--- src/rtl/call_request_latch_pkg.sv ---
// Shared defaults and debounce state encoding for the floor-call request latch.
package call_request_latch_pkg;

    localparam int DEF_N_FLOORS        = 4;
    localparam int DEF_FLOOR_W         = 2;
    localparam int DEF_DEBOUNCE_CYCLES = 4;
    localparam int DEF_CNT_W           = 3;

    typedef enum logic [1:0] {
        RELEASED     = 2'b00,
        PRESS_WAIT   = 2'b01,
        HELD         = 2'b10,
        RELEASE_WAIT = 2'b11
    } deb_state_e;

endpackage

--- src/rtl/call_request_latch_if.sv ---
// Call-button / request bundle between the controller side (master) and the latch (slave).
interface call_request_latch_if #(
    parameter int N_FLOORS = 4,
    parameter int FLOOR_W  = 2
);
    logic [N_FLOORS-1:0] btn_raw;
    logic                door_open;
    logic [FLOOR_W-1:0]  curr_floor;
    logic [N_FLOORS-1:0] req;
    logic [FLOOR_W:0]    pending_cnt;
    logic [N_FLOORS-1:0] press_pulse;

    modport master (
        output btn_raw, door_open, curr_floor,
        input  req, pending_cnt, press_pulse
    );

    modport slave (
        input  btn_raw, door_open, curr_floor,
        output req, pending_cnt, press_pulse
    );
endinterface

--- src/rtl/call_request_latch_debounce.sv ---
// One call button: 2-flop synchroniser, debounce counter and FSM; accept pulses on a valid new press.
module call_debounce
    import call_request_latch_pkg::*;
#(
    parameter int DEBOUNCE_CYCLES = DEF_DEBOUNCE_CYCLES,
    parameter int CNT_W           = DEF_CNT_W
) (
    input  logic clk,
    input  logic reset_n,
    input  logic btn_raw,
    output logic accept
);
    localparam logic [CNT_W-1:0] LAST = CNT_W'(DEBOUNCE_CYCLES - 1);

    logic [1:0]       sync_q, sync_d;
    deb_state_e       state_q, state_d;
    logic [CNT_W-1:0] cnt_q, cnt_d;
    logic             s;

    assign s = sync_q[1];

    always_ff @(posedge clk or negedge reset_n) begin
        if (!reset_n) begin
            sync_q  <= '0;
            state_q <= RELEASED;
            cnt_q   <= '0;
        end else begin
            sync_q  <= sync_d;
            state_q <= state_d;
            cnt_q   <= cnt_d;
        end
    end

    // cnt holds the number of stable samples seen so far, including the one that
    // left RELEASED/HELD, so the press lands DEBOUNCE_CYCLES edges after s_i rises.
    always_comb begin
        sync_d  = {sync_q[0], btn_raw};
        state_d = state_q;
        cnt_d   = cnt_q;
        accept  = 1'b0;
        case (state_q)
            RELEASED: begin
                if (s) begin
                    if (DEBOUNCE_CYCLES == 1) begin
                        state_d = HELD;
                        accept  = 1'b1;
                    end else begin
                        state_d = PRESS_WAIT;
                        cnt_d   = CNT_W'(1);
                    end
                end
            end
            PRESS_WAIT: begin
                if (!s) begin
                    state_d = RELEASED;
                end else if (cnt_q == LAST) begin
                    state_d = HELD;
                    accept  = 1'b1;
                end else begin
                    cnt_d = cnt_q + CNT_W'(1);
                end
            end
            HELD: begin
                if (!s) begin
                    if (DEBOUNCE_CYCLES == 1) begin
                        state_d = RELEASED;
                    end else begin
                        state_d = RELEASE_WAIT;
                        cnt_d   = CNT_W'(1);
                    end
                end
            end
            RELEASE_WAIT: begin
                if (s) begin
                    state_d = HELD;
                end else if (cnt_q == LAST) begin
                    state_d = RELEASED;
                end else begin
                    cnt_d = cnt_q + CNT_W'(1);
                end
            end
            default: state_d = RELEASED;
        endcase
    end

endmodule

--- src/rtl/call_request_latch.sv ---
// Sticky floor-call request register: debounced presses set bits, door open at a floor clears it.
module call_request_latch
    import call_request_latch_pkg::*;
#(
    parameter int N_FLOORS        = DEF_N_FLOORS,
    parameter int FLOOR_W         = DEF_FLOOR_W,
    parameter int DEBOUNCE_CYCLES = DEF_DEBOUNCE_CYCLES,
    parameter int CNT_W           = DEF_CNT_W
) (
    input  logic                 clk,
    input  logic                 reset_n,
    call_request_latch_if.slave  bus
);
    logic [N_FLOORS-1:0] accept;
    logic [N_FLOORS-1:0] req_q, req_d;
    logic [N_FLOORS-1:0] press_pulse_q, press_pulse_d;
    logic [FLOOR_W:0]    pending_cnt;

    for (genvar g = 0; g < N_FLOORS; g++) begin : g_deb
        call_debounce #(
            .DEBOUNCE_CYCLES (DEBOUNCE_CYCLES),
            .CNT_W           (CNT_W)
        ) u_deb (
            .clk     (clk),
            .reset_n (reset_n),
            .btn_raw (bus.btn_raw[g]),
            .accept  (accept[g])
        );
    end

    always_ff @(posedge clk or negedge reset_n) begin
        if (!reset_n) begin
            req_q         <= '0;
            press_pulse_q <= '0;
        end else begin
            req_q         <= req_d;
            press_pulse_q <= press_pulse_d;
        end
    end

    // A call accepted while its door is open is already served, so clear wins.
    always_comb begin
        req_d         = req_q;
        press_pulse_d = '0;
        for (int unsigned i = 0; i < N_FLOORS; i++) begin
            if (bus.door_open && (bus.curr_floor == FLOOR_W'(i))) begin
                req_d[i] = 1'b0;
            end else if (accept[i]) begin
                req_d[i]         = 1'b1;
                press_pulse_d[i] = 1'b1;
            end
        end
    end

    always_comb begin
        pending_cnt = '0;
        for (int unsigned i = 0; i < N_FLOORS; i++) begin
            pending_cnt = pending_cnt + (FLOOR_W + 1)'(req_q[i]);
        end
    end

    assign bus.req         = req_q;
    assign bus.press_pulse = press_pulse_q;
    assign bus.pending_cnt = pending_cnt;

endmodule
--- src/flat_wrapper.sv ---
// flat-port wrapper written by rule: the top's interface ports become plain ports
module call_request_latch_flat import call_request_latch_pkg::*;
#(
    parameter int N_FLOORS        = DEF_N_FLOORS,
    parameter int FLOOR_W         = DEF_FLOOR_W,
    parameter int DEBOUNCE_CYCLES = DEF_DEBOUNCE_CYCLES,
    parameter int CNT_W           = DEF_CNT_W
)
  (clk, reset_n, bus_btn_raw, bus_door_open, bus_curr_floor, bus_req, bus_pending_cnt, bus_press_pulse);
  call_request_latch_if #(.N_FLOORS(N_FLOORS), .FLOOR_W(FLOOR_W)) bus_i ();
  input  logic clk;
  input  logic reset_n;
  input wire logic [$bits(bus_i.btn_raw)-1:0] bus_btn_raw;
  input wire logic [$bits(bus_i.door_open)-1:0] bus_door_open;
  input wire logic [$bits(bus_i.curr_floor)-1:0] bus_curr_floor;
  output wire logic [$bits(bus_i.req)-1:0] bus_req;
  output wire logic [$bits(bus_i.pending_cnt)-1:0] bus_pending_cnt;
  output wire logic [$bits(bus_i.press_pulse)-1:0] bus_press_pulse;
  assign bus_i.btn_raw = bus_btn_raw;
  assign bus_i.door_open = bus_door_open;
  assign bus_i.curr_floor = bus_curr_floor;
  assign bus_req = bus_i.req;
  assign bus_pending_cnt = bus_i.pending_cnt;
  assign bus_press_pulse = bus_i.press_pulse;
  call_request_latch #(.N_FLOORS(N_FLOORS), .FLOOR_W(FLOOR_W), .DEBOUNCE_CYCLES(DEBOUNCE_CYCLES), .CNT_W(CNT_W)) u_core (.clk(clk), .reset_n(reset_n), .bus(bus_i));
endmodule
--- config.mk ---
export PLATFORM = asap7
export DESIGN_NAME = call_request_latch_flat
export DESIGN_NICKNAME = d
export VERILOG_FILES = /design/src/rtl/call_request_latch_pkg.sv /design/src/rtl/call_request_latch_if.sv /design/src/rtl/call_request_latch_debounce.sv /design/src/rtl/call_request_latch.sv /design/src/flat_wrapper.sv
export SDC_FILE = /design/constraint.sdc
export NUM_CORES = 1
export LEC_CHECK = 0
export BUFFER_PORTS_ARGS = -buffer_cell BUFx2_ASAP7_75t_R
export CAP_MARGIN = 20
export CORE_ASPECT_RATIO = 0.9
export CORE_MARGIN = 1
export CORE_UTILIZATION = 40
export CORNER = TC
export DETAILED_ROUTE_END_ITERATION = 8
export GPL_ROUTABILITY_DRIVEN = 1
export HOLD_SLACK_MARGIN = 2.0
export SYNTH_ARGS = -nofsm -noshare
export SYNTH_HDL_FRONTEND = slang
export SYNTH_SLANG_ARGS = --single-unit
--- constraint.sdc ---
# times in ps, capacitances in fF
create_clock -name clk -period 310 [get_ports clk]
set_input_delay 62 -clock clk [delete_from_list [all_inputs] [get_ports clk]]
set_output_delay 62 -clock clk [all_outputs]
set_load 1 [all_outputs]
; ---- Word level (Yosys, flattened, before mapping)
; Cells that the tools add are included.
[word_totals]
regBits = 36
out_inout_bits = 11
elab_cells = 168
input_bits = 9
[classes]
n_eq_ne = 43
n_reduce_logical = 21
n_mux = 80
add_sub_neg = 7
[ops]
columns = op, n
row1 = 3-bit 2-to-1 mux, 20
row2 = 2-bit 2-to-1 mux, 24
row3 = 3-bit case mux with 4 select lines, 4
row4 = "2-bit != test, second input constant", 16
row5 = 2-bit case mux with 4 select lines, 4
row6 = 4-bit AND reduction, 8
row7 = 1-bit 2-to-1 mux, 28
row8 = "3-bit != test, second input constant", 8
row9 = "2-bit equality test, second input constant", 10
row10 = "3-bit by 1-bit adder with 3-bit output, second input constant", 4
row11 = "3-bit by 2-bit equality test with 1-bit output, second input constant", 4
row12 = "2-bit by 1-bit equality test with 1-bit output, second input constant", 5
row13 = 2-bit logical NOT, 5
row14 = 2-bit nonzero test, 4
row15 = 3-bit by 1-bit adder with 3-bit output, 2
row16 = 1-bit logical AND, 4
row17 = 1-bit by 1-bit adder with 2-bit output, 1

; ---- Longest topological paths before layout
; Gate-level depths: netlist (run 1).
[logic_depth]
ltp_word = 6
mapped_depth = 4
mapped_depth_nobuf = 4

; ---- Hierarchy
; From an unflattened synthesis (run 1), not the netlist that was laid out.
[unflattened]
hier_cells = 148
hier_area_um2 = 24.582
[by_module_without_submodules]
columns = module, area_per_inst_um2, cells_per_inst, n_inst, seq_area_each_um2
row1 = call_debounce, 4.782, 28, 4, 2.654
row2 = call_request_latch, 5.453, 36, 1, 3.033

; ---- Worst setup path after synthesis (run 1)
; Ideal clock, no wire load.
[synth_path]
path_kind = reg-to-output
start = register u_core.req_q[3], in the netlist u_core.bus.req[3]
end = output port bus_pending_cnt[1]
path_stages_with_launch = 5
path_slack_ps = 32.8
t_required_ps = 248.0
arrival_time_ps = 215.2
path_buffers = 0
cell_sequence = DFFASRHQNx1 -> FAx1 -> INVx1 -> OR4x1 -> AND2x2
[synth_between]
elab_chain_len = 1
[synth_lines]
columns = element, line
row1 = from (decl), call_request_latch.sv:15  ; logic [N_FLOORS-1:0] req_q, req_d;
row2 = from (signal assigned), call_request_latch.sv:36  ; req_q <= req_d;
row3 = 3-bit by 1-bit adder with 3-bit output, call_request_latch.sv:58  ; pending_cnt = pending_cnt + (FLOOR_W + 1)'(req_q[i]);
row4 = to (decl), flat_wrapper.sv:17  ; output wire logic [$bits(bus_i.pending_cnt)-1:0] bus_pending_cnt;
; Every way passes these cells.

; ---- Worst setup path in the final report (run 1)
[layout_path]
start = register u_core.req_q[1], in the netlist u_core.bus.req[1]
end = output port bus_pending_cnt[1]
[layout_between]
elab_chain_len = 3
[layout_lines]
columns = element, line
row1 = 1-bit by 1-bit adder with 2-bit output, call_request_latch.sv:58
row2 = 3-bit by 1-bit adder with 3-bit output (2 in a row), call_request_latch.sv:58
; Every way passes these cells.

==> results of run 1 <==
-- cell usage after synthesis (all sizes together) --
master / instances / area share [%]
OA21: 7 / 2.9
AND3: 1 / 0.36
OA31: 4 / 3.6
FA: 1 / 0.84
INV: 26 / 4.7
OA22: 2 / 1.2
AND4: 5 / 2.1
XNOR2: 5 / 3.3
AOI21: 9 / 4.3
AO21: 9 / 3.2
NOR2: 10 / 3.6
OR4: 1 / 0.42
AND2: 6 / 2.2
AND5: 2 / 0.96
OR2: 4 / 1.8
DFFASRHQN: 36 / 56
AOI22: 4 / 2.4
NAND2: 2 / 0.72
OR5: 1 / 0.48
XOR2: 4 / 2.6
TIEHI: 1 / 0.18
OR3: 5 / 1.8
-- placed cells by master, fill, tap and decap left out, drive strengths merged --
| cell | instances |
|---|---|
| AND5 | 2 |
| AOI22 | 4 |
| NAND2 | 2 |
| TIEHI | 36 |
| BUF | 33 |
| OR3 | 5 |
| NOR2 | 10 |
| AND3 | 1 |
| AND4 | 5 |
| OA31 | 4 |
| AO21 | 9 |
| DFFASRHQN | 36 |
| OR5 | 1 |
| AND2 | 6 |
| XNOR2 | 5 |
| XOR2 | 4 |
| INV | 26 |
| FA | 1 |
| AOI21 | 9 |
| OR4 | 1 |
| OA22 | 2 |
| OR2 | 4 |
| OA21 | 7 |
-- worst paths after layout --
path,from,to,slack [ps],cells after the start
worst min register to register,u_core.g_deb[2].u_deb.sync_q[0]$_DFF_PN0_,u_core.g_deb[2].u_deb.sync_q[1]$_DFF_PN0_,45,1
max in group asynchronous,reset_n,u_core.g_deb[0].u_deb.sync_q[1]$_DFF_PN0_,243,1
worst max register to register,u_core.g_deb[3].u_deb.cnt_q[0]$_DFFE_PN0P_,u_core.bus.req[3]$_DFFE_PN0P_,99,3
min in group asynchronous,reset_n,u_core.g_deb[1].u_deb.cnt_q[0]$_DFFE_PN0P_,32,1
worst min-delay path,bus_btn_raw[1],u_core.g_deb[1].u_deb.sync_q[0]$_DFF_PN0_,23,2
worst max-delay path,u_core.bus.req[1]$_DFFE_PN0P_,bus_pending_cnt[1],-33,5
-- metal layers --
| layer | vias to the layer above | wire [um] | part of all wire [%] | GRT usage, % |
|---|---|---|---|---|
| M1 | 575 | - | - | - |
| M2 | 823 | 139 | 37 | 10.6 |
| M3 | 50 | 192 | 52 | 10.9 |
| M4 | 16 | 27 | 7.3 | 2.44 |
| M5 | 0 | 12 | 3.2 | 1.87 |
| M6 | 0 | 0 | 0 | 0 |
| M7 | - | 0 | 0 | 0 |
-- metrics by stage --
stage	utilization [%]	cells	setup slack [ps]
2_1_floorplan	-	180	32.8
3_3_place_gp	48.5	254	29.9
3_5_place_dp	48.5	254	22.7
4_1_cts	50.4	263	-35.2
5_1_grt	50.8	267	-46.0
6_report	50.8	267	-33.0
-- final cells by class --
class / count / area (um^2) / area share [%]
flip-flops and latches: 36 / 13.6 / 45.2
clock buffers: 8 / 0.948 / 3.14
tie cells: 36 / 1.57 / 5.21
well taps: 54 / 1.57 / 5.21
multi-input cells: 82 / 9.45 / 31.3
repair buffers: 25 / 1.90 / 6.27
inverters: 26 / 1.14 / 3.76
-- power breakdown --
| part | leakage [uW] | switching (uW) | internal (uW) |
|---|---|---|---|
| Clock | 0.00119 | 44.5 | 54.1 |
| Sequential | 0.00615 | 53.8 | 173 |
| Combinational | 0.0108 | 107 | 138 |
| Total | 0.0182 | 205 | 365 |
-- kinds of logic after synthesis --
family / share of synthesized area (%)
AND/OR/NAND/NOR: 14.4
AO/OA/AOI/OAI: 17.7
other: 0.180
buffers and inverters: 4.68
flip-flops: 56.2
XOR/XNOR: 5.95
adder cells (fa/ha/maj): 0.841
-- sequential cells by signal, summed over array words and instances (netlist names) --
signal,count
u_core.bus.press_pulse,4
u_core.bus.req,4
u_core.g_deb.u_deb.cnt_q,12
u_core.g_deb.u_deb.state_q,8
u_core.g_deb.u_deb.sync_q,8
-- critical path, delay by kind of cell (launching register included) --
| kind | cells | cell delay [ps] |
|---|---|---|
| buf+inv | 2 | 32 |
| simple gates | 2 | 61 |
| flops | 1 | 78 |
| fa+ha+maj | 1 | 58 |
-- what timing repair did --
action / 4_1_cts / 5_1_grt
hold buffers: 0 / 4
endpoints found under the hold margin: 0 / 4
setup endpoints to repair: 3 / 3
gates resized for setup: 3 / 0
setup buffers: 1 / 0
pin swaps: 4 / 1
cloned: 0 / 0
==> flow_summary.toml, run 1 <==
[timing]
setup_ws_ps = -33.0
hold_violations = 0
fin_crit_ps = 343
fin_crit_sh_pct = 111
final.setup.tns_ps = -76.8
rsz0062_at_grt = "yes"
setup_violations = 3
max_freq_mhz = 2920
max_slew.worst_pin.slew_ps = 157
holdWs_ps = 22.9
drv_slew = 0
finClkSkew_ps = 5.69
max-slew-margin-rel_pct = 51.0

[critical_path]
crit_type = "reg -> out"
endpoint_kind = "primary output"
critical-path-slowest-cell = "DFFASRHQNx1"
crit_required_ps = 248
startpoint_type = "flop"
path_max_fanout = 3
crit_chain = "FAx1 > INVx1 > OR4x1 > AND2x2 > BUFx3"
cp.arrival_ps = 281
crit_path_max_incr_delay_ps = 78

[route]
vias_per_cell = 5.48
dr_total_vias = 1464
drtIter0Drc = 4
drt_wl_total_um = 371
drtPass1Iterations = 2
ant_nets = 0
drc = 0
wire_per_inst_um = 1.39

[logic_synthesis]
yosysUniqueCellTypes = 23
yosys_register_bits = 36
synth_area_um2 = 24.3
yosys_warnings = 1
ys_seq_area_share_pct = 56.2
synth_area_per_cell_um2 = 0.167
syn_inst = 145

[global_route]
grt_usage_pct = 5.28
grt_pass1_vias = 1435
grt_overflow = 0
grt_start_max_net_pins = 37
grt_pass1_wl_um = 636

[place]
io_buffers = 19
dp_hpwl_um = 288
dpl_cell_area_um2 = 28.9
place_congestion = 0.532

[outcome]
status = "complete, but fails checks"
failed_checks = "negative setup slack"

[die]
rows = 27
dieArea_um2 = 95.9
design.core.area_um2 = 59.4
initial_core_util_pct = 40.8
die_width_um = 10.2
top_level_ports = 20
dieHeight_um = 9.39

[pwr]
ir_worst_vdd_mv = 3.95
powerDensity_mw_per_mm2 = 18900
leakage_uw = 0.0182
power.total_uw = 570

[clock_tree]
clock_latency_ps = 52
cts_buffer_depth = 2
path_clk_slew_ps = 35
cts_num_sinks = 36
cts_tree = "done"
cts_buffers = 5
clockRootBuffer = "BUFx2"
cts_max_level = 2

[final_layout]
final_nets = 222
design_area_um2 = 30.2
diodes = 0
area_growth_pct = 24.5
fillers = 301
drive_gt1_share_pct = 30.5

[min_path]
hold_path_class = "in -> reg"

[run]
drv_cap = 0
Power figures use the tool's default switching activity.
==> inputs of run 2 (changes only) <==
--- a/config.mk
+++ b/config.mk
@@ -16,4 +16,6 @@
 export HOLD_SLACK_MARGIN = 2.0
 export SYNTH_ARGS = -nofsm -noshare
 export SYNTH_HDL_FRONTEND = slang
+export SYNTH_HIERARCHICAL = 1
+export SYNTH_MINIMUM_KEEP_SIZE = 0
 export SYNTH_SLANG_ARGS = --single-unit
==> run 2 against run 1 <==
Effect of this change: the flow still finishes with violations (negative setup slack); clock-buffer cell count is the same; sequential power about the same; final cell count down 0.37%; critical path type unchanged; largest power group unchanged.
==> flow_summary.toml, run 2 <==
[final_layout]
drive_gt1_share_pct = 33.5
reg_top3 = "u_core/g_deb.u_deb/cnt_q (12), u_core/g_deb.u_deb/state_q (8), u_core/g_deb.u_deb/sync_q (8)"
design_area_um2 = 30.4
final_nets = 221
most-common-layout-cells = "36 x DFFASRHQNx1, 36 x TIEHIx1, 25 x BUFx2"
area_growth_pct = 23.5
instances_no_fill = 266
diodes = 0
largest_reg_flops = 12
top_register = "u_core/g_deb.u_deb/cnt_q"

[clock_tree]
cts_max_level = 2
cts_buffers = 5
clockRootBuffer = "BUFx2"
cts_tree = "done"
cts_buffer_depth = 2
cts_num_sinks = 36
path_clk_slew_ps = 33
clock_latency_ps = 52

[global_route]
grt_start_max_net_pins = 37
grt_pass1_vias = 1396
grt_pass1_wl_um = 609
grt_usage_pct = 4.92
grt_overflow = 0

[place]
dpl_cell_area_um2 = 28.9
dp_hpwl_um = 281
place_ws_ps = 15.1
placed_cells = 252
io_buffers = 19
place_congestion = 0.556

[logic_synthesis]
ys_seq_area_share_pct = 55.5
synthTopCellsByArea = "DFFASRHQNx1 56%, OA21x2 5.0%, INVx1 3.7%, XNOR2x1 3.6%, XOR2x2 2.6%"
yosysTopAreaCellShare_pct = 55.5
yosysMostFrequentCell = "DFFASRHQNx1"
syn_inst = 148
synth_area_per_cell_um2 = 0.166
yosysUniqueCellTypes = 27
ys_async_sr_fraction_pct = 100
synth_area_um2 = 24.6
yosys_register_bits = 36
synth_common_cells = "36 x DFFASRHQNx1, 21 x INVx1, 12 x OA21x2"
yosys_warnings = 37
synthFlopType = "DFFASRHQNx1"
yosys.area.top_type = "DFFASRHQNx1"

[min_path]
hold_path_class = "in -> reg"

[timing]
max_slew.worst_pin.slew_ps = 157
setup_violations = 3
holdWs_ps = 21.8
drv_slew = 0
hold_violations = 0
fin_crit_ps = 336
max-slew-margin-rel_pct = 50.9
max_freq_mhz = 2980
finClkSkew_ps = 4.66
rsz0062_at_grt = "yes"
setup_ws_ps = -25.9
fin_crit_sh_pct = 108

[die]
initial_core_util_pct = 41.1
top_level_ports = 20
dieArea_um2 = 96.9
rows = 27
die_width_um = 10.3
design.core.area_um2 = 59.8
dieHeight_um = 9.44

[pwr]
ir_worst_vdd_mv = 3.53
leakage_uw = 0.0191
powerDensity_mw_per_mm2 = 19300
power.total_uw = 586

[critical_path]
endpoint_kind = "primary output"
path_max_fanout = 2
crit_type = "reg -> out"
startpoint_type = "flop"
crit_required_ps = 248
cp.arrival_ps = 274

[run]
drv_cap = 0

[route]
drtIter0Drc = 12
dr_total_vias = 1442
vias_per_cell = 5.42
wl_m4_um = 26
drt_wl_total_um = 353
m3WireLength_um = 181
ant_nets = 0
drc = 0
drtPass1Iterations = 3
wire_per_inst_um = 1.33
wl_m2_um = 134

[outcome]
failed_checks = "negative setup slack"
status = "complete, but fails checks"
run 2: cells by family after synthesis:
kind of cell             Yosys count  synth area share [%]
flip-flops                        36                  55.5
buffers and inverters             27                  5.46
adder cells (fa/ha/maj)            1                 0.830
XOR/XNOR                          10                  6.82
AO/OA/AOI/OAI                     30                  13.8
AND/OR/NAND/NOR                   39                  16.7
other                              5                 0.890
run 2: final timing paths:
kind	from	end	slack, ps	cells after the start
setup / recovery	u_core/bus.req[1]$_DFFE_PN0P_	bus_pending_cnt[0]	-26	4
hold / removal	bus_btn_raw[1]	u_core/g_deb[1].u_deb/sync_q[0]$_DFF_PN0_	22	2
setup reg to reg	u_core/g_deb[3].u_deb/cnt_q[1]$_DFFE_PN0P_	u_core/bus.req[3]$_DFFE_PN0P_	110	4
hold reg to reg	u_core/g_deb[3].u_deb/sync_q[0]$_DFF_PN0_	u_core/g_deb[3].u_deb/sync_q[1]$_DFF_PN0_	46	1
max in group asynchronous	reset_n	u_core/g_deb[3].u_deb/sync_q[0]$_DFF_PN0_	241	1
min in group asynchronous	reset_n	u_core/g_deb[0].u_deb/cnt_q[1]$_DFFE_PN0P_	32	1
run 2: layout make-up:
type | instances | area (um^2)
fill | 304 | 29.5
sequential | 36 | 13.6
multi-input combinational | 80 | 9.37
timing repair buffer | 25 | 1.90
tap | 54 | 1.57
tie | 36 | 1.57
inverter | 27 | 1.34
clock buffer | 8 | 0.948
run 2: worst max-delay path, cell delays in order (launching register included):
cell         delay, ps
DFFASRHQNx1         74
FAx1                71
BUFx3               32
XNOR2x2             28
BUFx3               17
run 2: power breakdown:
group | switching (uW) | internal, uW | total (uW)
Combinational | 117 | 141 | 258
Clock | 43.9 | 54.0 | 98.0
Sequential | 53.0 | 177 | 230
Total | 214 | 372 | 586
run 2: metrics by stage:
stage | TNS [ps] | utilization, %
5_1_grt | -107 | 50.7
4_1_cts | -75.5 | 50.3
3_5_place_dp | 0 | 48.3
3_3_place_gp | 0 | 48.3
2_1_floorplan | 0 | -
6_report | -65.0 | 50.7
run 2: per-layer routing:
layer,global-route usage (%),share of wire [%],up-vias
M7,0,0,-
M6,0,0,0
M5,2.03,3.1,0
M4,2.40,7.4,15
M3,9.91,51,54
M2,9.79,38,816
M1,-,-,557
run 2: what timing repair did:
action                                 in CTS  in global routing
endpoints found under the hold margin       2                  2
resized for setup                           2                  1
setup endpoints to repair                   3                  3
hold buffers                                2                  2
setup buffers                               1                  1
pin swaps                                   1                  2
==> inputs of run 3 (changes only) <==
--- a/config.mk
+++ b/config.mk
@@ -7,13 +7,13 @@
 export LEC_CHECK = 0
 export BUFFER_PORTS_ARGS = -buffer_cell BUFx2_ASAP7_75t_R
 export CAP_MARGIN = 20
-export CORE_ASPECT_RATIO = 0.9
 export CORE_MARGIN = 1
 export CORE_UTILIZATION = 40
 export CORNER = TC
 export DETAILED_ROUTE_END_ITERATION = 8
 export GPL_ROUTABILITY_DRIVEN = 1
 export HOLD_SLACK_MARGIN = 2.0
+export SKIP_CTS_REPAIR_TIMING = 1
 export SYNTH_ARGS = -nofsm -noshare
 export SYNTH_HDL_FRONTEND = slang
 export SYNTH_HIERARCHICAL = 1
==> run 3 against run 2 <==
Effect of this change: the flow still finishes with violations (negative setup slack); critical endpoint is now bus_pending_cnt[1]; final cell count fell by 1.1%; register-to-register slack about the same; routed wire length decreased by 2.3%; sequential share of layout area is 0.64 points higher; clock power shrank 18%; clock-buffer cell count decreased by 1; hold slack lost 14 ps; highest routed layer unchanged; first-iteration DRC count grew 42%.
==> flow_summary.toml, run 3 (synthesis gave the netlist of run 2 again) <==
[outcome]
status = "complete, but fails checks"
failed_checks = "negative setup slack"

[pwr]
leakage_uw = 0.0184
powerDensity_mw_per_mm2 = 18900
ir_worst_vdd_mv = 3.89
power.total_uw = 567

[clock_tree]
clock_latency_ps = 51
cts_tree = "done"
cts_buffers = 5
cts_num_sinks = 36
cts_buffer_depth = 2
path_clk_slew_ps = 31
cts_max_level = 2
clockRootBuffer = "BUFx2"

[min_path]
hold_path_class = "in -> reg"
hold_end = "u_core/g_deb[1].u_deb/sync_q[0]$_DFF_PN0_"
min_path_cells = 1
hp-start = "bus_btn_raw[1]"

[timing]
finClkSkew_ps = 4.94
setup_ws_ps = -23.2
max_slew.worst_pin.slew_ps = 159
setup_violations = 3
drv_slew = 0
max_freq_mhz = 3000
hold_violations = 0
rsz0062_at_grt = "yes"
max-slew-margin-rel_pct = 50.2
fin_crit_sh_pct = 107
fin_crit_ps = 333

[die]
design.core.area_um2 = 58.8
top_level_ports = 20
dieHeight_um = 9.84
rows = 28
initial_core_util_pct = 41.8
dieArea_um2 = 96.8
die_width_um = 9.84

[final_layout]
final_nets = 217
instances_no_fill = 263
fillers = 319
largest_reg_flops = 12
area_growth_pct = 21.8
most-common-layout-cells = "36 x DFFASRHQNx1, 36 x TIEHIx1, 22 x BUFx2"
multi_input_area_um2 = 9.43
diodes = 0
final-seq-area_um2 = 13.6
reg_top3 = "u_core/g_deb.u_deb/cnt_q (12), u_core/g_deb.u_deb/state_q (8), u_core/g_deb.u_deb/sync_q (8)"
top_register = "u_core/g_deb.u_deb/cnt_q"
drive_gt1_share_pct = 32.4

[critical_path]
startpoint_type = "flop"
endpoint_kind = "primary output"
crit_path_max_incr_delay_ps = 74
path_max_fanout = 3
r2r_end = "u_core/bus.req[3]$_DFFE_PN0P_"
rrSetupSlack_ps = 111
critPathMostFrequentCell = "BUFx3"
cp.arrival_ps = 271
crit_required_ps = 248
critical-path-slowest-cell = "DFFASRHQNx1"
regToRegStartpoint = "u_core/g_deb[3].u_deb/cnt_q[1]$_DFFE_PN0P_"
crit_type = "reg -> out"
r2r_cells = 4
crit_chain = "FAx1 > BUFx3 > NAND2x2 > XNOR2x1 > BUFx3"

[global_route]
grt_usage_pct = 4.75
grt_start_max_net_pins = 37
grt_pass1_vias = 1367
grt_pass1_wl_um = 594
grt_overflow = 0

[place]
io_buffers = 19
dp_hpwl_um = 274
placed_cells = 254
place_congestion = 0.612

[route]
wire_per_inst_um = 1.31
drt_wl_total_um = 345
vias_per_cell = 5.43
drc = 0
ant_nets = 0
dr_total_vias = 1428
drtIter0Drc = 17
drtPass1Iterations = 3

[run]
drv_cap = 0
## run 3: changes by cell type in the layout (fill, tap and decap cells not counted)
cell and change:
BUFx10 -2, BUFx2 -3, BUFx3 -1, BUFx8 +1, NAND2x1 -1, NAND2x2 +1
## run 3: report_power, final
part	switching, uW	internal, uW
Combinational	118	139
Clock	42.0	38.0
Sequential	52.3	177
Total	212	355
## run 3: critical path: cells and delay by family, from the launching register on
family	cells	cell delay [ps]
XOR/XNOR	1	22
adder cells (fa/ha/maj)	1	63
buffers and inverters	2	49
flip-flops	1	74
AND/OR/NAND/NOR	1	12
## run 3: final cells by class
class / count / share of cell area (%)
tie cells: 36 / 5.26
multi-input cells: 80 / 31.5
repair buffers: 21 / 5.31
well taps: 56 / 5.46
flip-flops and latches: 36 / 45.6
clock buffers: 7 / 2.39
inverters: 27 / 4.48
## run 3: worst max-delay path by stage
stage | slack (ps) | end | cells past startpoint | from
floorplan | 55 | bus_pending_cnt[1] | 3 | u_core/bus.req[1]$_DFFE_PN0P_
global placement | 28 | bus_pending_cnt[1] | 4 | u_core/bus.req[1]$_DFFE_PN0P_
detailed placement | 21 | bus_pending_cnt[1] | 4 | u_core/bus.req[1]$_DFFE_PN0P_
CTS | -41 | bus_pending_cnt[1] | 4 | u_core/bus.req[1]$_DFFE_PN0P_
global route | -40 | bus_pending_cnt[1] | 5 | u_core/bus.req[0]$_DFFE_PN0P_
finish | -23 | bus_pending_cnt[1] | 5 | u_core/bus.req[0]$_DFFE_PN0P_
## run 3: layer usage
metal | routed length (um) | global-route usage (%) | share of wire [%] | up-vias
M1 | - | - | - | 551
M7 | 0 | 0 | 0 | -
M2 | 128 | 9.36 | 37 | 813
M3 | 183 | 9.67 | 53 | 50
M6 | 0 | 0 | 0 | 0
M4 | 24 | 2.46 | 7.0 | 14
M5 | 9 | 1.78 | 2.6 | 0
## run 3: metrics by stage
step	TNS (ps)	instance area, um^2	hold WS [ps]	utilization (%)	worst slack [ps]
2_1_floorplan	0	25.9	40.8	-	55.4
3_3_place_gp	0	29.0	46.7	49.3	28.0
3_5_place_dp	0	29.0	47.5	49.3	20.6
4_1_cts	-81.7	29.7	5.59	50.5	-41.3
5_1_grt	-88.2	29.9	3.13	50.9	-39.5
6_report	-43.2	29.9	8.03	50.9	-23.2
